### src/rtl/rv_axi_host_regs.sv
// rtl/rv_axi_host_regs.sv - AXI4 burst-capable register slave: control, status and mailbox words
module rv_axi_host_regs #(
    parameter int          C_S_AXI_ID_WIDTH   = 12,
    parameter int          C_S_AXI_ADDR_WIDTH = 32,
    parameter int          C_S_AXI_DATA_WIDTH = 32,
    parameter int          C_NUM_REGS         = 16,
    parameter int unsigned C_CTRL_RESET       = 1
) (
    input  logic                              s_axi_aclk,
    input  logic                              s_axi_areset,
    input  logic [C_S_AXI_ID_WIDTH-1:0]       s_axi_awid,
    input  logic [C_S_AXI_ADDR_WIDTH-1:0]     s_axi_awaddr,
    input  logic [7:0]                        s_axi_awlen,
    input  logic [2:0]                        s_axi_awsize,
    input  logic [1:0]                        s_axi_awburst,
    input  logic                              s_axi_awvalid,
    output logic                              s_axi_awready,
    input  logic [C_S_AXI_DATA_WIDTH-1:0]     s_axi_wdata,
    input  logic [C_S_AXI_DATA_WIDTH/8-1:0]   s_axi_wstrb,
    input  logic                              s_axi_wlast,
    input  logic                              s_axi_wvalid,
    output logic                              s_axi_wready,
    output logic [C_S_AXI_ID_WIDTH-1:0]       s_axi_bid,
    output logic [1:0]                        s_axi_bresp,
    output logic                              s_axi_bvalid,
    input  logic                              s_axi_bready,
    input  logic [C_S_AXI_ID_WIDTH-1:0]       s_axi_arid,
    input  logic [C_S_AXI_ADDR_WIDTH-1:0]     s_axi_araddr,
    input  logic [7:0]                        s_axi_arlen,
    input  logic [2:0]                        s_axi_arsize,
    input  logic [1:0]                        s_axi_arburst,
    input  logic                              s_axi_arvalid,
    output logic                              s_axi_arready,
    output logic [C_S_AXI_ID_WIDTH-1:0]       s_axi_rid,
    output logic [C_S_AXI_DATA_WIDTH-1:0]     s_axi_rdata,
    output logic [1:0]                        s_axi_rresp,
    output logic                              s_axi_rlast,
    output logic                              s_axi_rvalid,
    input  logic                              s_axi_rready,
    output logic [C_S_AXI_DATA_WIDTH-1:0]     ctrl_out,
    input  logic [C_S_AXI_DATA_WIDTH-1:0]     status_in
);
    localparam int IW  = C_S_AXI_ID_WIDTH;
    localparam int AW  = C_S_AXI_ADDR_WIDTH;
    localparam int DW  = C_S_AXI_DATA_WIDTH;
    localparam int SW  = DW / 8;
    localparam int LSB = $clog2(SW);
    localparam int XW  = $clog2(C_NUM_REGS);

    typedef enum logic [1:0] {W_IDLE, W_DATA, W_RESP} w_state_t;
    typedef enum logic       {R_IDLE, R_DATA}         r_state_t;

    function automatic logic out_of_range(input logic [AW-1:0] a);
        return (a >> LSB) >= AW'(C_NUM_REGS);
    endfunction

    // WRAP bursts deliberately advance like INCR
    function automatic logic [AW-1:0] next_addr(input logic [AW-1:0] a, input logic [2:0] size,
                                                input logic [1:0] burst);
        return (burst == 2'b00) ? a : a + (AW'(1) << size);
    endfunction

    logic [DW-1:0] regs_q [C_NUM_REGS];

    w_state_t      w_state_q, w_state_d;
    logic [IW-1:0] awid_q;
    logic [AW-1:0] waddr_q;
    logic [7:0]    wlen_q, wbeat_q;
    logic [2:0]    wsize_q;
    logic [1:0]    wburst_q;
    logic          werr_q;
    logic          aw_hs, w_hs, w_last_beat;
    logic [XW-1:0] widx;

    assign aw_hs       = s_axi_awvalid && s_axi_awready;
    assign w_hs        = s_axi_wvalid && s_axi_wready;
    assign w_last_beat = (wbeat_q == wlen_q);
    assign widx        = waddr_q[LSB +: XW];
    assign s_axi_bid   = awid_q;
    assign s_axi_bresp = werr_q ? 2'b10 : 2'b00;
    assign ctrl_out    = regs_q[0];

    always_comb begin
        w_state_d     = w_state_q;
        s_axi_awready = 1'b0;
        s_axi_wready  = 1'b0;
        s_axi_bvalid  = 1'b0;
        case (w_state_q)
            W_IDLE: begin
                s_axi_awready = !s_axi_areset;
                if (s_axi_awvalid) w_state_d = W_DATA;
            end
            W_DATA: begin
                s_axi_wready = 1'b1;
                if (s_axi_wvalid && w_last_beat) w_state_d = W_RESP;
            end
            W_RESP: begin
                s_axi_bvalid = 1'b1;
                if (s_axi_bready) w_state_d = W_IDLE;
            end
            default: w_state_d = W_IDLE;
        endcase
    end

    always_ff @(posedge s_axi_aclk) begin
        if (s_axi_areset) begin
            w_state_q <= W_IDLE;
            awid_q    <= '0;
            waddr_q   <= '0;
            wlen_q    <= '0;
            wsize_q   <= '0;
            wburst_q  <= '0;
            wbeat_q   <= '0;
            werr_q    <= 1'b0;
        end else begin
            w_state_q <= w_state_d;
            if (aw_hs) begin
                awid_q   <= s_axi_awid;
                waddr_q  <= s_axi_awaddr;
                wlen_q   <= s_axi_awlen;
                wsize_q  <= s_axi_awsize;
                wburst_q <= s_axi_awburst;
                wbeat_q  <= '0;
                werr_q   <= 1'b0;
            end else if (w_hs) begin
                waddr_q <= next_addr(waddr_q, wsize_q, wburst_q);
                wbeat_q <= wbeat_q + 8'd1;
                // wlast must coincide exactly with the final beat counted from awlen
                werr_q  <= werr_q | out_of_range(waddr_q) | (s_axi_wlast != w_last_beat);
            end
        end
    end

    always_ff @(posedge s_axi_aclk) begin
        if (s_axi_areset) begin
            for (int i = 0; i < C_NUM_REGS; i++)
                regs_q[i] <= (i == 0) ? DW'(C_CTRL_RESET) : '0;
        end else if (w_hs && !out_of_range(waddr_q) && widx != XW'(1)) begin
            for (int b = 0; b < SW; b++)
                if (s_axi_wstrb[b]) regs_q[widx][8*b +: 8] <= s_axi_wdata[8*b +: 8];
        end
    end

    r_state_t      r_state_q, r_state_d;
    logic [IW-1:0] arid_q;
    logic [AW-1:0] raddr_q, rd_addr;
    logic [7:0]    rlen_q, rbeat_q;
    logic [2:0]    rsize_q;
    logic [1:0]    rburst_q;
    logic [DW-1:0] rdata_q;
    logic [1:0]    rresp_q;
    logic          rlast_q;
    logic          ar_hs, r_hs, rd_load, rd_oor;
    logic [XW-1:0] rd_idx;

    assign ar_hs       = s_axi_arvalid && s_axi_arready;
    assign r_hs        = s_axi_rvalid && s_axi_rready;
    // Each beat's data is fetched on the edge that accepts AR or the previous beat
    assign rd_load     = ar_hs || (r_hs && !rlast_q);
    assign rd_addr     = (r_state_q == R_IDLE) ? s_axi_araddr : next_addr(raddr_q, rsize_q, rburst_q);
    assign rd_idx      = rd_addr[LSB +: XW];
    assign rd_oor      = out_of_range(rd_addr);
    assign s_axi_rid   = arid_q;
    assign s_axi_rdata = rdata_q;
    assign s_axi_rresp = rresp_q;
    assign s_axi_rlast = rlast_q;

    always_comb begin
        r_state_d     = r_state_q;
        s_axi_arready = 1'b0;
        s_axi_rvalid  = 1'b0;
        case (r_state_q)
            R_IDLE: begin
                s_axi_arready = !s_axi_areset;
                if (s_axi_arvalid) r_state_d = R_DATA;
            end
            R_DATA: begin
                s_axi_rvalid = 1'b1;
                if (s_axi_rready && rlast_q) r_state_d = R_IDLE;
            end
            default: r_state_d = R_IDLE;
        endcase
    end

    always_ff @(posedge s_axi_aclk) begin
        if (s_axi_areset) begin
            r_state_q <= R_IDLE;
            arid_q    <= '0;
            raddr_q   <= '0;
            rlen_q    <= '0;
            rsize_q   <= '0;
            rburst_q  <= '0;
            rbeat_q   <= '0;
            rdata_q   <= '0;
            rresp_q   <= 2'b00;
            rlast_q   <= 1'b0;
        end else begin
            r_state_q <= r_state_d;
            if (ar_hs) begin
                arid_q   <= s_axi_arid;
                rlen_q   <= s_axi_arlen;
                rsize_q  <= s_axi_arsize;
                rburst_q <= s_axi_arburst;
                rbeat_q  <= '0;
                rlast_q  <= (s_axi_arlen == 8'd0);
            end else if (r_hs && !rlast_q) begin
                rbeat_q <= rbeat_q + 8'd1;
                rlast_q <= (8'(rbeat_q + 8'd1) == rlen_q);
            end
            if (rd_load) begin
                raddr_q <= rd_addr;
                rdata_q <= rd_oor ? '0 : ((rd_idx == XW'(1)) ? status_in : regs_q[rd_idx]);
                rresp_q <= rd_oor ? 2'b10 : 2'b00;
            end
        end
    end
endmodule

### config.mk
export PLATFORM = ihp-sg13g2
export DESIGN_NAME = rv_axi_host_regs
export DESIGN_NICKNAME = d
export VERILOG_FILES = /design/src/rtl/rv_axi_host_regs.sv
export SDC_FILE = /design/constraint.sdc
export NUM_CORES = 1
export LEC_CHECK = 0
export BUFFER_PORTS_ARGS = -buffer_cell sg13g2_buf_2
export CORE_ASPECT_RATIO = 0.6
export CORE_UTILIZATION = 25
export CTS_CLUSTER_SIZE = 6
export DETAILED_ROUTE_END_ITERATION = 16
export GPL_TIMING_DRIVEN = 0
export MAX_ROUTING_LAYER = Metal4
export PLACE_DENSITY = 0.43
export SYNTH_ARGS = -nofsm -noshare
export SYNTH_HDL_FRONTEND = slang
export SYNTH_SLANG_ARGS = --single-unit
export TNS_END_PERCENT = 50
### constraint.sdc
create_clock -name s_axi_aclk -period 3.42 [get_ports s_axi_aclk]
set_clock_uncertainty 0.05 [all_clocks]
set_input_delay 0.684 -clock s_axi_aclk [delete_from_list [all_inputs] [get_ports s_axi_aclk]]
set_output_delay 0.684 -clock s_axi_aclk [all_outputs]
set_load 0.05 [all_outputs]
### ihp-sg13g2_excerpts/config.mk
# Excerpt of ihp-sg13g2/config.mk
# The design's config.mk overrides what is set with ?=.
export DONT_USE_CELLS += \
sg13g2_lgcp_1 \
sg13g2_sighold \
sg13g2_slgcp_1 \
sg13g2_dfrbp_2
export IO_PLACER_V ?= Metal2
export IO_PLACER_H ?= Metal3
export MIN_ROUTING_LAYER    ?= Metal2
export MAX_ROUTING_LAYER    ?= Metal5
### ihp-sg13g2_excerpts/tech.lef
# Excerpt of ihp-sg13g2/lef/sg13g2_tech.lef
LAYER Metal2
  TYPE ROUTING ;
  DIRECTION VERTICAL ;
  PITCH 0.48 ;
  WIDTH 0.20 ;
END Metal2
LAYER Metal3
  TYPE ROUTING ;
  DIRECTION HORIZONTAL ;
  PITCH 0.42 ;
  WIDTH 0.20 ;
END Metal3
LAYER Metal4
  TYPE ROUTING ;
  DIRECTION VERTICAL ;
  PITCH 0.48 ;
  WIDTH 0.20 ;
END Metal4
LAYER Metal5
  TYPE ROUTING ;
  DIRECTION HORIZONTAL ;
  PITCH 0.42 ;
  WIDTH 0.20 ;
END Metal5
# Excerpt of ihp-sg13g2/lef/sg13g2_stdcell.lef
SITE CoreSite
  CLASS CORE ;
  SIZE 0.48 BY 3.78 ;
END CoreSite
### ihp-sg13g2_excerpts/setRC.tcl
# Excerpt of ihp-sg13g2/setRC.tcl
# Resistance in kohm and capacitance in pF, per um of wire. Final timing uses extracted values instead.
set_layer_rc -layer Metal2 -resistance 2.53519E-03 -capacitance 1.69121E-04
set_layer_rc -layer Metal3 -resistance 1.54329E-03 -capacitance 1.82832E-04
set_layer_rc -layer Metal4 -resistance 6.31424E-04 -capacitance 1.66454E-04
set_layer_rc -layer Metal5 -resistance 6.84051E-04 -capacitance 8.57431E-05
set_wire_rc -signal -resistance 2.07259E-03 -capacitance 1.73072E-04
set_wire_rc -clock -resistance 2.48603E-03 -capacitance 1.44812E-04
### ihp-sg13g2_excerpts/cells.lib
/* Parts of the Liberty data used for synthesis and timing (excerpt, values as in the source). It
   holds, for a selection of cell families, the type with the most instances after synthesis (run
   1). It also covers part of the worst setup path after synthesis (run 1). Delay tables are given
   for some arcs of that path, cut to the rows and columns near its slews and loads. Of an arc's
   conditions, only those that set its delay on the path are kept. The other tables are samples, cut
   to their first index points. Everything else is left out. */
/* ihp-sg13g2/lib/sg13g2_stdcell_typ_1p20V_25C.lib */
library (sg13g2_stdcell_typ_1p20V_25C) {
  delay_model : table_lookup;
  capacitive_load_unit (1,pf);
  leakage_power_unit : "1pW";
  time_unit : "1ns";
  voltage_unit : "1V";
  input_threshold_pct_fall : 50;
  input_threshold_pct_rise : 50;
  nom_temperature : 25;
  nom_voltage : 1.2;
  output_threshold_pct_fall : 50;
  output_threshold_pct_rise : 50;
  slew_lower_threshold_pct_fall : 20;
  slew_lower_threshold_pct_rise : 20;
  slew_upper_threshold_pct_fall : 80;
  slew_upper_threshold_pct_rise : 80;
  operating_conditions (sg13g2_stdcell_typ_1p20V_25C) {
    process : 1;
    temperature : 25;
    voltage : 1.2;
  }
  lu_table_template (TIMING_DELAY_7x7ds1) {
    variable_1 : input_net_transition;
    variable_2 : total_output_net_capacitance;
  }
  power_lut_template (passive_POWER_7x1ds1) {
    variable_1 : input_transition_time;
  }
  cell (sg13g2_a221oi_1) {
    area : 14.5152;
    pin (Y) {
      direction : "output";
      function : "!((A1*A2)+(B1*B2)+C1)";
      timing () {
        related_pin : "C1";
        timing_sense : negative_unate;
        timing_type : combinational;
        when : "(!A1 * !A2 * B1 * !B2)";
        cell_rise (TIMING_DELAY_7x7ds1) {
          index_1 ("0.0186, 0.0966");
          index_2 ("0.001, 0.0234");
          values ( \
            "0.0608354, 0.227885", \
            "0.0892334, 0.26018" \
          );
        }
      }
    }
    pin (A1) {
      direction : "input";
      capacitance : 0.00296655;
      rise_capacitance : 0.00294125;
      fall_capacitance : 0.00299185;
    }
    pin (A2) {
      direction : "input";
      capacitance : 0.00300247;
      rise_capacitance : 0.00305076;
      fall_capacitance : 0.00295419;
    }
    pin (B1) {
      direction : "input";
      capacitance : 0.00292453;
      rise_capacitance : 0.00291621;
      fall_capacitance : 0.00293285;
    }
    pin (B2) {
      direction : "input";
      capacitance : 0.00302059;
      rise_capacitance : 0.00308525;
      fall_capacitance : 0.00295594;
    }
    pin (C1) {
      direction : "input";
      capacitance : 0.0028559;
      rise_capacitance : 0.00293337;
      fall_capacitance : 0.00277843;
    }
  }
  cell (sg13g2_and2_1) {
    area : 9.072;
    pin (X) {
      direction : "output";
      function : "(A*B)";
      timing () {
        related_pin : "B";
        timing_sense : positive_unate;
        timing_type : combinational;
        cell_rise (TIMING_DELAY_7x7ds1) {
          index_1 ("0.3294, 0.6408");
          index_2 ("0.001, 0.0234");
          values ( \
            "0.153264, 0.226618", \
            "0.194895, 0.275986" \
          );
        }
      }
    }
    pin (A) {
      direction : "input";
      capacitance : 0.00254256;
      rise_capacitance : 0.00254437;
      fall_capacitance : 0.00254074;
    }
    pin (B) {
      direction : "input";
      capacitance : 0.00253612;
      rise_capacitance : 0.0025895;
      fall_capacitance : 0.00248274;
    }
  }
  cell (sg13g2_buf_1) {
    area : 7.2576;
    pin (X) {
      direction : "output";
      function : "A";
      timing () {
        related_pin : "A";
        timing_sense : positive_unate;
        timing_type : combinational;
        cell_fall (TIMING_DELAY_7x7ds1) {
          index_1 ("0.0186, 0.0966");
          index_2 ("0.001, 0.0234");
          values ( \
            "0.0526983, 0.107891", \
            "0.0854813, 0.142136" \
          );
        }
      }
    }
    pin (A) {
      direction : "input";
      capacitance : 0.00226339;
      rise_capacitance : 0.00229273;
      fall_capacitance : 0.00223405;
    }
  }
  cell (sg13g2_dfrbpq_1) {
    area : 48.9888;
    cell_leakage_power : 510.516;
    pin (Q) {
      direction : "output";
      function : "IQ";
    }
    pin (CLK) {
      direction : "input";
      capacitance : 0.00276968;
      rise_capacitance : 0.00296935;
      fall_capacitance : 0.00253673;
      internal_power () {
        rise_power (passive_POWER_7x1ds1) {
          index_1 ("0.0186, 0.0966");
          values ( \
            "0.0110468, 0.0106605" \
          );
        }
      }
    }
    pin (D) {
      direction : "input";
      capacitance : 0.00141962;
      rise_capacitance : 0.00140953;
      fall_capacitance : 0.00142972;
    }
    pin (RESET_B) {
      direction : "input";
      capacitance : 0.00508666;
      rise_capacitance : 0.00509659;
      fall_capacitance : 0.00507838;
    }
    ff (IQ,IQN) {
      clear : "RESET_B'";
      clocked_on : "CLK";
      next_state : "D";
    }
  }
  cell (sg13g2_mux2_1) {
    area : 18.144;
    cell_leakage_power : 246.339;
    pin (X) {
      direction : "output";
      function : "(!S*A0)+(S*A1)";
    }
    pin (A0) {
      direction : "input";
      capacitance : 0.00278055;
      rise_capacitance : 0.00282301;
      fall_capacitance : 0.00273808;
    }
    pin (A1) {
      direction : "input";
      capacitance : 0.00288461;
      rise_capacitance : 0.0029269;
      fall_capacitance : 0.00284232;
    }
    pin (S) {
      direction : "input";
      capacitance : 0.00505031;
      rise_capacitance : 0.00509659;
      fall_capacitance : 0.00500403;
    }
  }
  cell (sg13g2_nor2b_1) {
    area : 9.072;
    cell_leakage_power : 130.258;
    pin (Y) {
      direction : "output";
      function : "!(A+!B_N)";
    }
    pin (A) {
      direction : "input";
      capacitance : 0.00292348;
      rise_capacitance : 0.00299738;
      fall_capacitance : 0.00284958;
    }
    pin (B_N) {
      direction : "input";
      capacitance : 0.00226593;
      rise_capacitance : 0.00229613;
      fall_capacitance : 0.00223574;
    }
  }
  cell (sg13g2_nor4_1) {
    area : 10.8864;
    pin (Y) {
      direction : "output";
      function : "!(A+B+C+D)";
      timing () {
        related_pin : "D";
        timing_sense : negative_unate;
        timing_type : combinational;
        cell_rise (TIMING_DELAY_7x7ds1) {
          index_1 ("0.0186, 0.0966");
          index_2 ("0.001, 0.0234");
          values ( \
            "0.0712824, 0.340684", \
            "0.0957404, 0.36616" \
          );
        }
      }
    }
    pin (A) {
      direction : "input";
      capacitance : 0.00298675;
      rise_capacitance : 0.0029524;
      fall_capacitance : 0.00302109;
    }
    pin (B) {
      direction : "input";
      capacitance : 0.003003;
      rise_capacitance : 0.00299387;
      fall_capacitance : 0.00301212;
    }
    pin (C) {
      direction : "input";
      capacitance : 0.00297233;
      rise_capacitance : 0.00298617;
      fall_capacitance : 0.00295848;
    }
    pin (D) {
      direction : "input";
      capacitance : 0.00283259;
      rise_capacitance : 0.00292446;
      fall_capacitance : 0.00274073;
    }
  }
  cell (sg13g2_o21ai_1) {
    area : 9.072;
    pin (Y) {
      direction : "output";
      function : "!((A1+A2)*B1)";
      timing () {
        related_pin : "B1";
        timing_sense : negative_unate;
        timing_type : combinational;
        when : "(!A1 * A2)";
        cell_fall (TIMING_DELAY_7x7ds1) {
          index_1 ("0.0186, 0.0966, 0.174");
          index_2 ("0.001, 0.0234");
          values ( \
            "0.0305325, 0.125421", \
            "0.0513187, 0.164905", \
            "0.0623565, 0.198658" \
          );
        }
      }
    }
    pin (A1) {
      direction : "input";
      capacitance : 0.00337155;
      rise_capacitance : 0.00346418;
      fall_capacitance : 0.00327892;
    }
    pin (A2) {
      direction : "input";
      capacitance : 0.0033406;
      rise_capacitance : 0.00352754;
      fall_capacitance : 0.00315366;
    }
    pin (B1) {
      direction : "input";
      capacitance : 0.00320963;
      rise_capacitance : 0.00329962;
      fall_capacitance : 0.00311964;
    }
  }
}
Yosys cells after proc, flatten, opt, wreduce, memory -nomap -nowiden
Memory sizes are Yosys's and may differ from the RTL's.
Index checks and enable logic that the tools add are counted.
{"block": "op_classes", "eq_ne": 12, "n_lt_le_gt_ge": 2, "bitwise": 3, "n_mux": 44, "n_reduce_logical": 25, "add_sub_neg": 4, "shift": 2}
{"cell": "32-bit 2-to-1 mux", "n": 8}
{"cell": "32-bit adder", "n": 2}
{"cell": "1-bit by 3-bit left shift with 32-bit output, first input constant", "n": 2}
{"cell": "30-bit by 5-bit >= comparator with 1-bit output, second input constant", "n": 2}
{"cell": "32-bit OR reduction", "n": 1}
{"cell": "1-bit 2-to-1 mux", "n": 27}
{"cell": "8-bit by 1-bit adder with 8-bit output, second input constant", "n": 2}
{"cell": "8-bit equality test", "n": 2}
{"cell": "2-bit 2-to-1 mux", "n": 5}
{"cell": "2-bit inequality test, second input constant", "n": 5}
{"cell": "1-bit logical AND", "n": 9}
{"cell": "8-bit logical NOT", "n": 1}
{"cell": "4-bit 2-to-1 mux", "n": 2}
{"cell": "2-bit logical NOT", "n": 3}
{"cell": "2-bit case mux with 3 select lines", "n": 1}
{"cell": "4-bit by 1-bit equality test with 1-bit output, second input constant", "n": 1}
{"cell": "4-bit by 1-bit inequality test with 1-bit output, second input constant", "n": 1}
{"cell": "2-bit AND reduction", "n": 2}
{"cell": "2-bit nonzero test", "n": 2}
{"cell": "2-bit OR reduction", "n": 2}
{"cell": "1-bit logical NOT", "n": 3}
{"cell": "3-bit AND reduction", "n": 1}
{"cell": "2-bit by 1-bit equality test with 1-bit output, second input constant", "n": 1}
{"cell": "2-bit equality test, second input constant", "n": 1}
{"cell": "5 further kinds", "n": 6}
{"block": "totals", "word_cells": 112, "inputBits": 190, "memories": 1, "out_inout_bits": 98, "mem_bits_rw": 512, "register_bits": 169}
{"name": "regs_q", "depth": 16, "word_bits": 32, "rd": 2, "rd_clocked_by_memory_dff": 0, "wr": 16, "line_no": "63", "text": "logic [DW-1:0] regs_q [C_NUM_REGS];"}

Longest topological paths before layout
Gate-level depths: netlist (run 1).
{"block": "logic_depth", "ltp_word": 10, "depth_mapped": 17}

Least setup slack after synthesis (run 1)
No wires, ideal clock.
{"block": "synth_timing", "kind": "input -> register", "start": "input s_axi_areset", "end": "register rdata_q[12] (netlist: s_axi_rdata[12])", "slack_ps": 901, "setup_time_ps": 128, "path_stages": 14, "t_arrival_ps": 2341, "n_path_buf": 4, "path_cell_list": "buf_1 -> nor2_1 -> and2_1 -> buf_1 -> inv_1 -> nand2_1 -> o21ai_1 -> a221oi_1 -> nand4_1 -> nor4_1 -> nand3_1 -> buf_4 -> buf_16 -> o21ai_1"}
{"block": "synth_via", "elab_chain_len": 4}
{"item": "start: declaration", "line_no": "10", "text": "input logic s_axi_areset,"}
{"item": "1-bit logical NOT", "line_no": "174", "text": "s_axi_arready = !s_axi_areset;"}
{"item": "1-bit 2-to-1 mux", "line_no": "172", "text": "case (r_state_q)"}
{"item": "via s_axi_arready", "line_no": "33", "text": "output logic s_axi_arready,"}
{"item": "1-bit logical AND", "line_no": "156", "text": "assign ar_hs = s_axi_arvalid && s_axi_arready;"}
{"item": "1-bit logical OR", "line_no": "159", "text": "assign rd_load = ar_hs || (r_hs && !rlast_q);"}
{"item": "end signal: assignment", "line_no": "212", "text": "rdata_q <= rd_oor ? '0 : ((rd_idx == XW'(1)) ? status_in : regs_q[rd_idx]);"}
{"item": "end: declaration", "line_no": "150", "text": "logic [DW-1:0] rdata_q;"}
The timed path passes the listed nets, and every way through them passes these cells.
A chain may end at the register's enable or synchronous reset.

Worst setup path in the final report (run 1)
{"block": "layout_timing", "start": "register rsize_q[0]", "end": "register rdata_q[12] (netlist: s_axi_rdata[12])"}
{"block": "layout_via", "elab_chain_len": 7}
{"item": "start: declaration", "line_no": "148", "text": "logic [2:0] rsize_q;"}
{"item": "start signal: assignment", "line_no": "202", "text": "rsize_q <= s_axi_arsize;"}
{"item": "1-bit by 3-bit left shift with 32-bit output (*)", "line_no": "60", "text": "return (burst == 2'b00) ? a : a + (AW'(1) << size);"}
{"item": "32-bit adder (*)", "line_no": "60"}
{"item": "32-bit 2-to-1 mux (*)", "line_no": "60"}
{"item": "32-bit 2-to-1 mux (*)", "line_no": "160", "text": "assign rd_addr = (r_state_q == R_IDLE) ? s_axi_araddr : next_addr(raddr_q, rsize_q, rburst_q);"}
{"item": "branches (longest 2 deep; another with 30-bit by 5-bit >= comparator with 1-bit output)"}
{"item": "32-bit 2-to-1 mux (*)", "line_no": "212"}
Every way passes the cells marked *. The select of a mux whose other input is x is not followed.

Use of the excerpt's cells after synthesis (run 1)
{"cell": "dfrbpq_1", "n": 648, "area_um2": 31744.7}
{"cell": "mux2_1", "n": 544, "area_um2": 9870.3}
{"cell": "nor2b_1", "n": 491, "area_um2": 4454.4}
{"cell": "buf_1", "n": 338, "area_um2": 2453.1}
{"cell": "o21ai_1", "n": 195, "area_um2": 1769.0}
{"cell": "a221oi_1", "n": 36, "area_um2": 522.5}
{"cell": "and2_1", "n": 24, "area_um2": 217.7}
{"cell": "nor4_1", "n": 23, "area_um2": 250.4}
{"cell": "types not in the excerpt (30)", "n": 1108, "area_um2": 12611.4}
{"cell": "all cells", "n": 3407, "area_um2": 63893.6}

Cell delays on the worst setup path before layout (run 1)
No wires, ideal clock.
{"block": "synth_launch", "kind": "input -> register", "port_arrival_ns": 0.6840}
{"cell": "buf_1", "pins": "A to X", "edges": "fall to fall", "in_slew_ns": 0.0000, "fanout": 7, "load_pF": 0.0190, "cell_delay_ns": 0.0890, "out_arrival_ns": 0.7730}
{"cell": "nor2_1", "pins": "B to Y", "edges": "fall to rise", "in_slew_ns": 0.0668, "fanout": 2, "load_pF": 0.0526, "cell_delay_ns": 0.3581, "out_arrival_ns": 1.1312}
{"cell": "and2_1", "pins": "B to X", "edges": "rise to rise", "in_slew_ns": 0.4418, "fanout": 1, "load_pF": 0.0023, "cell_delay_ns": 0.1727, "out_arrival_ns": 1.3039}
{"cell": "buf_1", "pins": "A to X", "edges": "rise to rise", "in_slew_ns": 0.0354, "fanout": 8, "load_pF": 0.0199, "cell_delay_ns": 0.1124, "out_arrival_ns": 1.4163}
{"cell": "inv_1", "pins": "A to Y", "edges": "rise to fall", "in_slew_ns": 0.0900, "fanout": 3, "load_pF": 0.0087, "cell_delay_ns": 0.0640, "out_arrival_ns": 1.4803}
{"cell": "nand2_1", "pins": "A to Y", "edges": "fall to rise", "in_slew_ns": 0.0457, "fanout": 3, "load_pF": 0.0086, "cell_delay_ns": 0.0543, "out_arrival_ns": 1.5346}
{"cell": "o21ai_1", "pins": "B1 to Y", "edges": "rise to fall", "in_slew_ns": 0.0598, "fanout": 1, "load_pF": 0.0028, "cell_delay_ns": 0.0498, "out_arrival_ns": 1.5844}
{"cell": "a221oi_1", "pins": "C1 to Y", "edges": "fall to rise", "in_slew_ns": 0.0388, "fanout": 1, "load_pF": 0.0031, "cell_delay_ns": 0.0842, "out_arrival_ns": 1.6686}
{"cell": "nand4_1", "pins": "C to Y", "edges": "rise to fall", "in_slew_ns": 0.1106, "fanout": 1, "load_pF": 0.0027, "cell_delay_ns": 0.1224, "out_arrival_ns": 1.7910}
{"cell": "nor4_1", "pins": "D to Y", "edges": "fall to rise", "in_slew_ns": 0.0754, "fanout": 2, "load_pF": 0.0061, "cell_delay_ns": 0.1506, "out_arrival_ns": 1.9416}
{"cell": "nand3_1", "pins": "B to Y", "edges": "rise to fall", "in_slew_ns": 0.1678, "fanout": 1, "load_pF": 0.0036, "cell_delay_ns": 0.1129, "out_arrival_ns": 2.0545}
{"cell": "buf_4", "pins": "A to X", "edges": "fall to fall", "in_slew_ns": 0.0722, "fanout": 5, "load_pF": 0.0568, "cell_delay_ns": 0.1273, "out_arrival_ns": 2.1818}
{"cell": "buf_16", "pins": "A to X", "edges": "fall to fall", "in_slew_ns": 0.0580, "fanout": 10, "load_pF": 0.0328, "cell_delay_ns": 0.0876, "out_arrival_ns": 2.2693}
{"cell": "o21ai_1", "pins": "A1 to Y", "edges": "fall to rise", "in_slew_ns": 0.0234, "fanout": 1, "load_pF": 0.0014, "cell_delay_ns": 0.0715, "out_arrival_ns": 2.3408}
{"block": "synth_capture", "t_arrival_ns": 2.3408, "t_required_ns": 3.2422, "slack_ns": 0.9014}

==> results.json, run 1 <==
{
  "status": "finished with violations",
  "violations": "fanout limit",
  "seq_area_frac_synth_pct": 49.7,
  "hold_viol_final": 0,
  "cp_slowest_stage_delay_ns": 0.24,
  "leakage_uw": 11.4,
  "avgSynthCellArea_um2": 18.8,
  "power_density_mw_per_mm2": 260,
  "die_w_um": 688,
  "gp_congestion": 0.569,
  "syn_to_final_growth_pct": 22.8,
  "synth.most_common_cell": "dfrbpq_1",
  "grt-ovfl-total": 0,
  "ys_types": 38,
  "synth_area_mm2": 0.0639,
  "synth_common_cells": "dfrbpq_1, mux2_1, nor2b_1, nand2_1, buf_1",
  "finalMaxSlewViolations": 0,
  "cp-end-kind": "flop",
  "rsz0062_at_grt": "no",
  "required_ns": 3.61,
  "holdCritPathClass": "reg -> reg",
  "synth.area.top_cells": "dfrbpq_1, mux2_1, nor2b_1, mux4_1, nand2_1",
  "whs_path_depth": 2,
  "cts_buffers": 125,
  "grt_start_max_net_pins": 17,
  "postLayoutSetupSlackWorst_ns": 0.213,
  "drcViolationCount": 0,
  "worstMarginPinSlew_ns": 0.705,
  "ff_latch_area_mm2": 0.0317,
  "ir_worst_vdd_mv": 8.23,
  "track_usage_pct": 12.7,
  "critPathTopFamily": "buffers and inverters",
  "drt-total-wl_um": 213000,
  "grtUsagemetal4_pct": 0.0487,
  "nets": 4838,
  "drive_above_1_share_pct": 10.8,
  "fmax_mhz": 312,
  "cts.sink_count": 648,
  "synth_top_area_share_pct": 49.7,
  "path_class": "reg -> reg",
  "clk_pin_slew_worst_paths_ns": 0.03,
  "yosys_most_used_dff": "dfrbpq_1",
  "grt-busiest-layer": "Metal3",
  "firstDrtPassIters": 5,
  "vias": 27500,
  "port_buffers": 252,
  "reg2reg_depth": 17,
  "min_period_ns": 3.21,
  "sequentialPowerShare_pct": 51.2,
  "setup_viol_count_final": 0,
  "utilization_pct": 30.9,
  "multi_input_area_mm2": 0.0286,
  "yosysWarnings": 1,
  "cts_tree": "done",
  "critPathSlowestCell": "buf_2",
  "core-area_mm2": 0.254,
  "p_total_uw": 20400,
  "path_depth": 17,
  "drt_iter0_drc": 1173,
  "wire_per_inst_um": 45.9,
  "top_level_ports": 288,
  "fin_crit_sh_pct": 93.8,
  "start_util_pct": 25.2,
  "cpMostUsedCell": "buf_2",
  "hpwl_um": 173000,
  "avgViaCountPerCell": 5.92,
  "rows": 103,
  "p_int_uw": 16400,
  "grt_pass1_wl_um": 288000,
  "worstSetupStartpointType": "flop",
  "ys_seq_elements": 648,
  "crit_buf_inv": 10,
  "metal2_usage_pct": 17.8,
  "pre_cts_slack_ns": -0.660,
  "htree_levels": 4,
  "antenna_found_initial": 3,
  "synth.largest_area_cell": "dfrbpq_1",
  "relSlewSlack_pct": 71.9,
  "die_y_um": 427,
  "clk_latency_ns": 0.38,
  "holdWs_ns": 0.232,
  "cts_buffer_depth": 3,
  "clockPowerShare_pct": 40.5,
  "arrival_ns": 3.40,
  "grt_pass1_vias": 30000,
  "crit_chain": "buf_8 -> buf_1 -> o21ai_1 -> a221oi_1 -> buf_2 -> o21ai_1 -> xor2_1 -> a21oi_1 -> buf_2 -> buf_2 -> buf_2 -> buf_1 -> buf_2 -> buf_2 -> buf_4 -> a21oi_1 -> o21ai_1",
  "fp.dieArea_mm2": 0.293,
  "cap_violations": 0,
  "grt_use_metal3_pct": 18.7,
  "cp_max_fo": 8,
  "synthCells": 3407,
  "tap-cell-count": 0,
  "power.switching_uw": 3960,
  "root_buffer": "buf_16",
  "switching_share_pct": 19.4,
  "drv_fanout": 1,
  "fillers": 16700,
  "antenna_left": 0,
  "combPwrFrac_pct": 8.4
}
## path summary, 6_finish.rpt
kind | from | to | slack (ns)
hold / removal | s_axi_rdata[27] | s_axi_rdata[27] | 0.23
setup / recovery | rsize_q[0] | s_axi_rdata[12] | 0.21
hold reg to reg | s_axi_rdata[27] | s_axi_rdata[27] | 0.23
setup reg to reg | rsize_q[0] | s_axi_rdata[12] | 0.21
## final cells by class
cell class,count,share of cell area (%)
Tie cell,650,6.01
Antenna cell,1,0.00694
Inverter,34,0.236
Buffer,403,4.32
Clock buffer,129,7.46
Timing Repair Buffer,466,5.05
Multi-Input combinational cell,2320,36.5
Sequential cell,648,40.5
## cell usage in the layout, fill, tap and decap left out, types with 12 or more instances in the layout
| master | n |
|---|---|
| buf_1 | 507 |
| a22oi_1 | 61 |
| and2_1 | 24 |
| nand2_1 | 350 |
| a21o_1 | 23 |
| o21ai_1 | 195 |
| mux4_1 | 87 |
| nand2b_1 | 12 |
| nor2_1 | 131 |
| nand4_1 | 24 |
| xnor2_1 | 32 |
| inv_1 | 34 |
| buf_16 | 132 |
| nand3_1 | 54 |
| dfrbpq_1 | 648 |
| tiehi | 648 |
| buf_4 | 19 |
| nor3_1 | 46 |
| nor2b_1 | 491 |
| nor4_1 | 21 |
| mux2_1 | 544 |
| a221oi_1 | 36 |
| buf_8 | 12 |
| xor2_1 | 26 |
| a21oi_1 | 117 |
| buf_2 | 328 |
## cell families after synthesis
logic type / synth area share, %
flip-flops: 49.7
buffers and inverters: 5.56
other: 0.0227
AND/OR/NAND/NOR: 15.9
XOR/XNOR: 1.32
AO/OA/AOI/OAI: 6.85
multiplexers: 20.6
## timing repair
action                                  CTS  global route
setup buffers                             0             3
pin swaps                                 4             9
endpoints found under the setup margin   57            38
gates resized for setup                  30            31
hold buffers                              0             0
## flip-flops by register name (all words and copies together) (netlist names), 2 cells and up
signal and flops:
s_axi_rid 12, rsize_q 3, rbeat_q 8, wburst_q 2, waddr_q 32, rburst_q 2, wsize_q 3, wbeat_q 8
w_state_q 2, s_axi_bid 12, rlen_q 8, wlen_q 8, s_axi_rdata 32, raddr_q 32, regs_q 480
## per-stage QoR
step,instances,cell area (um^2),setup TNS (ns)
after global routing,4650,78500,0
after floorplan,4055,68600,0
after detailed placement,4518,72400,-27.41
final,4651,78500,0
after CTS,4647,78300,0
after global placement,4307,70900,-0.393
## metal layers
| layer | vias to the layer above | routed length (um) |
|---|---|---|
| Metal4 | 0 | 2970 |
| Metal1 | 14100 | - |
| Metal5 | - | 0 |
| Metal3 | 323 | 118000 |
| Metal2 | 13100 | 92600 |
## tightest hold or removal path, delay by kind of cell, from the launching register on
kind	cells	cell delay (ns)
DFF	1	0.17
AOI/OAI and AO/OA	1	0.04
and+or+nand+nor	1	0.03
## power groups by stage
stage,registers (uW),clock network [uW],logic (uW)
finish,10400,8260,1710
global route,10400,8620,1870
CTS,10400,8300,1710
detailed placement,10500,0,1710
global placement,10500,0,1570
floorplan,10600,0,884
No activity file was read; power rests on OpenSTA's default activity.
==> run 2: changes to the inputs <==
--- a/config.mk
+++ b/config.mk
@@ -5,6 +5,7 @@
 export SDC_FILE = /design/constraint.sdc
 export NUM_CORES = 1
 export LEC_CHECK = 0
+export ABC_AREA = 1
 export BUFFER_PORTS_ARGS = -buffer_cell sg13g2_buf_2
 export CORE_ASPECT_RATIO = 0.6
 export CORE_UTILIZATION = 25
==> run 2 against run 1 <==
  * Synthesized cell count up 21%
  * Cell count up 16%
  * Sequential cell count unchanged
  * Critical path depth up 2
  * Clock power about the same
  * Sequential power about the same
  * Routed wire length up 14%
  * Non-clock buffer count up 28
  * The flow still finishes with violations (fanout limit)
  * Area after synthesis down 4.6%
==> results.json, run 2 <==
{
  "arrival_ns": 3.53,
  "violations": "fanout limit",
  "r2r_start": "rsize_q[0]",
  "drcViolationCount": 0,
  "setup_viol_count_final": 0,
  "routed-wl-metal3_um": 142000,
  "drv_fanout": 1,
  "hpwl_um": 199000,
  "worstMarginPinSlew_ns": 0.583,
  "synth_common_cells": "o21ai_1, nand2_1, dfrbpq_1, a21oi_1, buf_1",
  "fmax_mhz": 300,
  "synthCells": 4111,
  "drt-total-wl_um": 243000,
  "crit_chain": "buf_8 -> nor2_2 -> nand3_1 -> buf_4 -> o21ai_1 -> nand2_2 -> nand2_2 -> o21ai_1 -> nand2_2 -> buf_1 -> buf_1 -> buf_1 -> buf_2 -> o21ai_1 -> a221oi_1 -> nor2_1 -> a221oi_1 -> nand4_1 -> a21oi_1",
  "top_level_ports": 288,
  "synth.area.top_cells": "dfrbpq_1, o21ai_1, nand2_1, a21oi_1, buf_1",
  "firstDrtPassIters": 6,
  "grt_pass1_wl_um": 324000,
  "htree_levels": 4,
  "drive_above_1_share_pct": 11.6,
  "largest_reg_flops": 480,
  "root_buffer": "buf_16",
  "path_class": "reg -> reg",
  "cap_violations": 0,
  "final_cell_mix": "o21ai_1, nand2_1, dfrbpq_1, tiehi, buf_1",
  "final_common_cell": "o21ai_1",
  "antenna_found_initial": 2,
  "whs_path_depth": 2,
  "fin_crit_sh_pct": 97.5,
  "syn_to_final_growth_pct": 25.4,
  "synth.largest_area_cell": "dfrbpq_1",
  "hold-path-endpoint": "s_axi_rid[4]",
  "hp-start": "s_axi_rid[4]",
  "cp_max_fo": 8,
  "utilization_pct": 31.8,
  "ys_types": 37,
  "synth_top_area_share_pct": 52.1,
  "cts_tree": "done",
  "worstSetupStartpointType": "flop",
  "wire_per_inst_um": 45.1,
  "clk_pin_slew_worst_paths_ns": 0.02,
  "core-area_mm2": 0.241,
  "gp_congestion": 0.594,
  "r2r-end": "s_axi_rdata[15]",
  "ir_worst_vdd_mv": 6.00,
  "ys_seq_elements": 648,
  "grt_start_max_net_pins": 17,
  "tap-cell-count": 0,
  "cts_buffers": 125,
  "cp-end-kind": "flop",
  "hold_viol_final": 0,
  "antenna_left": 0,
  "avgViaCountPerCell": 5.99,
  "required_ns": 3.62,
  "top_register": "regs_q",
  "critPathSlowestCell": "buf_2",
  "die_y_um": 418,
  "holdCritPathClass": "reg -> reg",
  "diodes": 0,
  "status": "finished with violations",
  "cts_buffer_depth": 3,
  "cp_slowest_stage_delay_ns": 0.34,
  "synth.most_common_cell": "o21ai_1",
  "rows": 100,
  "finalMaxSlewViolations": 0,
  "start_util_pct": 25.3,
  "stdcell_area_mm2": 0.0765,
  "reg2reg_depth": 19,
  "yosysWarnings": 1,
  "port_buffers": 284,
  "relSlewSlack_pct": 76.8,
  "drt_iter0_drc": 1952,
  "grt-ovfl-total": 0,
  "yosys_most_used_dff": "dfrbpq_1",
  "p_total_uw": 21200,
  "clk_latency_ns": 0.38,
  "rsz0062_at_grt": "yes",
  "fp.dieArea_mm2": 0.281,
  "grt_pass1_vias": 33900,
  "synth_area_mm2": 0.0610,
  "min_period_ns": 3.34,
  "wl_metal4_um": 5640,
  "wl_metal2_um": 95100,
  "die_w_um": 673,
  "vias": 32300,
  "dpl-instance-area_mm2": 0.0698,
  "seq_area_frac_synth_pct": 52.1,
  "leakage_uw": 10.6,
  "holdBufCountCts": 0,
  "nets": 5579,
  "reg2reg_slack_ns": 0.08,
  "cts.sink_count": 648,
  "power_density_mw_per_mm2": 277,
  "avgSynthCellArea_um2": 14.8,
  "holdWs_ns": 0.234,
  "track_usage_pct": 15.1
}
run 2: cell types whose count changed after synthesis, sizes merged, moves of 278 or more:
cell / previous run / this run
mux2: 544 / 21
inv: 34 / 353
nor2b: 491 / 44
nand2: 351 / 769
a21oi: 123 / 401
o21ai: 195 / 812
run 2: where the power goes:
group	total (uW)	switching, uW	internal [uW]
logic	2390	1800	593
registers	10500	57.2	10500
clock network	8280	2810	5460
total	21200	4670	16500
run 2: logic make-up after synthesis:
| kind of cell | Yosys count | synth area share, % |
|---|---|---|
| compound gates | 1312 | 20.1 |
| xor+xnor | 39 | 0.928 |
| buf+inv | 747 | 8.49 |
| flops | 648 | 52.1 |
| mux | 21 | 0.625 |
| other cells | 2 | 0.0238 |
| simple gates | 1342 | 17.8 |
run 2: worst max-delay path by stage:
stage / from / to / slack (ns)
2_1_floorplan: rsize_q[0] / s_axi_rdata[15] / 1.02
3_3_place_gp: r_state_q / s_axi_rdata[10] / -0.41
3_5_place_dp: rsize_q[0] / s_axi_rdata[28] / -0.89
4_1_cts: rsize_q[0] / s_axi_rdata[9] / 0.002
5_1_grt: rsize_q[0] / s_axi_rdata[13] / -0.07
6_report: rsize_q[0] / s_axi_rdata[15] / 0.08
run 2: cell type report:
type                       instances  area, um^2
buffer                           393        3340
clock buffer                     129        5850
fill                           16100      164000
inverter                         353        1960
multi-input combinational       2714       24100
sequential                       648       31700
tie                              650        4720
timing repair buffer             504        4750
run 2: timing repair:
action,in CTS,in global routing
pin swaps,10,20
resized for setup,129,76
gates cloned,0,0
setup endpoints to repair,120,108
setup buffers,1,7
run 2: routing by layer:
layer   track usage, %  vias to the layer above  part of all wire [%]
Metal1               -                    16100                     -
Metal2            19.6                    15500                    39
Metal3            23.5                      713                    59
Metal4           0.112                        0                   2.3
Metal5               -                        -                     0
run 2: critical path: cells and delay by family (launching register included):
kind                   cells  cell delay (ns)
AO/OA/AOI/OAI              6             1.22
buffers and inverters      6             1.05
flip-flops                 1             0.18
AND/OR/NAND/NOR            7             0.69
run 2: per-stage QoR:
stage | TNS [ns] | cells | worst slack, ns
3_5_place_dp | -32.38 | 5255 | -0.892
6_report | 0 | 5391 | 0.0840
4_1_cts | 0 | 5385 | 0.00239
3_3_place_gp | -3.59 | 5043 | -0.410
5_1_grt | -0.134 | 5391 | -0.0676
2_1_floorplan | 0 | 4759 | 1.02
==> run 3: changes to the inputs <==
--- a/config.mk
+++ b/config.mk
@@ -13,7 +13,7 @@
 export DETAILED_ROUTE_END_ITERATION = 16
 export GPL_TIMING_DRIVEN = 0
 export MAX_ROUTING_LAYER = Metal4
-export PLACE_DENSITY = 0.43
+export PLACE_DENSITY_LB_ADDON = 0.12
 export SYNTH_ARGS = -nofsm -noshare
 export SYNTH_HDL_FRONTEND = slang
 export SYNTH_SLANG_ARGS = --single-unit
==> run 3 against run 2 <==
  * The flow still finishes with violations (fanout limit)
  * Cell area shrank 0.13%
  * Setup slack improved by 0.019 ns
  * Sequential share of layout area up 0.053 points
  * Hold slack worse by 0.00074 ns
  * Cell count is essentially flat
  * Power grew 0.15%
  * Sequential cell count unchanged
  * Maximum frequency is 0.57% higher
  * Combinational power is essentially flat
  * First-iteration DRC count fell by 12%
  * Critical path type unchanged
  * Critical endpoint is now s_axi_rdata[20]
  * Largest cell class unchanged
==> results.json, run 3 (synthesis gave the netlist of run 2 again) <==
{
  "antenna_found_initial": 1,
  "top_register": "regs_q",
  "rsz0062_at_grt": "yes",
  "cp-end-kind": "flop",
  "gp_congestion": 0.607,
  "path_class": "reg -> reg",
  "p_int_uw": 16500,
  "hp-start": "regs_q[7][24]",
  "cpMostUsedCell": "buf_2",
  "syn_to_final_growth_pct": 25.2,
  "vias": 32100,
  "wl_metal4_um": 4860,
  "clk_pin_slew_worst_paths_ns": 0.02,
  "leakage_uw": 10.6,
  "cts.sink_count": 648,
  "nets": 5574,
  "worstSetupStartpointType": "flop",
  "min_period_ns": 3.32,
  "start_util_pct": 25.3,
  "grt_pass1_vias": 33700,
  "sequentialPowerShare_pct": 49.5,
  "grt_pass1_wl_um": 328000,
  "clk_latency_ns": 0.38,
  "wl_metal2_um": 97200,
  "final.setup.tns_ns": 0,
  "tap-cell-count": 0,
  "setup_viol_count_final": 0,
  "grt_start_max_net_pins": 17,
  "cts_buffers": 125,
  "top_level_ports": 288,
  "cap_violations": 0,
  "clockPowerShare_pct": 39.1,
  "final_common_cell": "o21ai_1",
  "cts_tree": "done",
  "path_depth": 25,
  "diodes": 0,
  "hold_viol_final": 0,
  "required_ns": 3.62,
  "firstDrtPassIters": 5,
  "drt_iter0_drc": 1709,
  "grt-ovfl-total": 0,
  "wire_per_inst_um": 46.0,
  "reg2reg_depth": 25,
  "root_buffer": "buf_16",
  "combPwrFrac_pct": 11.3,
  "fillers": 16200,
  "cp_max_fo": 8,
  "holdCritPathClass": "reg -> reg",
  "violations": "fanout limit",
  "fin_crit_sh_pct": 97.0,
  "pre_cts_slack_ns": -0.875,
  "power_density_mw_per_mm2": 278,
  "hpwl_um": 202000,
  "postLayoutSetupSlackWorst_ns": 0.103,
  "largest_reg_flops": 480,
  "crit_buf_inv": 11,
  "htree_levels": 4,
  "die_w_um": 673,
  "switching_share_pct": 22.2,
  "dpl-instance-area_mm2": 0.0698,
  "die_y_um": 418,
  "holdBufCountCts": 0,
  "ir_worst_vdd_mv": 5.45,
  "track_usage_pct": 15.4,
  "power.switching_uw": 4710,
  "port_buffers": 284,
  "core-area_mm2": 0.241,
  "cts_buffer_depth": 3,
  "top_layer_used": "Metal4",
  "routed-wl-metal3_um": 146000,
  "cp_slowest_stage_delay_ns": 0.24,
  "critPathSlowestCell": "buf_2",
  "stdcell_area_mm2": 0.0764,
  "drt-total-wl_um": 248000,
  "rows": 100,
  "fmax_mhz": 301,
  "cp-startpoint": "rsize_q[0]",
  "avgViaCountPerCell": 5.97,
  "critPathTopFamily": "buffers and inverters",
  "status": "finished with violations",
  "r2r_start": "rsize_q[0]",
  "whs_path_depth": 2,
  "worstMarginPinSlew_ns": 0.675,
  "fp.dieArea_mm2": 0.281,
  "final_cell_mix": "o21ai_1, nand2_1, dfrbpq_1, tiehi, buf_1",
  "antenna_left": 0,
  "finalMaxSlewViolations": 0,
  "drv_fanout": 1,
  "drcViolationCount": 0,
  "arrival_ns": 3.52,
  "relSlewSlack_pct": 73.1,
  "drive_above_1_share_pct": 11.6
}
==> run 3: layout make-up <==
class	instances	area, um^2	share of cell area (%)
flip-flops and latches	648	31700	41.6
multi-input cells	2714	24100	31.5
clock buffers	129	5850	7.66
tie cells	650	4720	6.18
repair buffers	499	4660	6.11
plain buffers	393	3340	4.37
inverters	353	1960	2.56
==> run 3: final timing paths <==
check / endpoint / slack (ns)
setup / recovery: s_axi_rdata[20] / 0.10
hold / removal: regs_q[7][24] / 0.23
setup reg to reg: s_axi_rdata[20] / 0.10
hold reg to reg: regs_q[7][24] / 0.23
==> run 3: metrics by stage <==
step	hold WS [ns]	instances	power (uW)	utilization [%]
after CTS	0.237	5385	21100	31.6
after detailed placement	0.229	5255	12800	29.0
final	0.234	5386	21200	31.7
after floorplan	0.216	4759	11600	-
after global routing	0.246	5386	21700	31.7
after global placement	0.225	5043	12600	28.4
==> run 3: metal layers <==
metal   vias up  GRT usage (%)
Metal1    16100              -
Metal2    15500           19.8
Metal3      604           24.0
Metal4        0         0.0502
Metal5        -              -
==> run 3: worst min-delay path: stages (launching register included) <==
cell and delay (ns):
dfrbpq_1 0.17, nand2_1 0.04, o21ai_1 0.04
==> run 3: power by group through the flow <==
stage / clock network (uW) / registers (uW) / logic [uW]
after floorplan: 0 / 10600 / 945
after global placement: 0 / 10600 / 2030
after detailed placement: 0 / 10600 / 2240
after CTS: 8300 / 10500 / 2290
after global routing: 8620 / 10500 / 2550
final: 8310 / 10500 / 2400
==> run 3: timing repair <==
action | CTS | global route
resized for setup | 131 | 72
setup endpoints to repair | 95 | 58
pin swaps | 9 | 17
setup buffers | 1 | 2
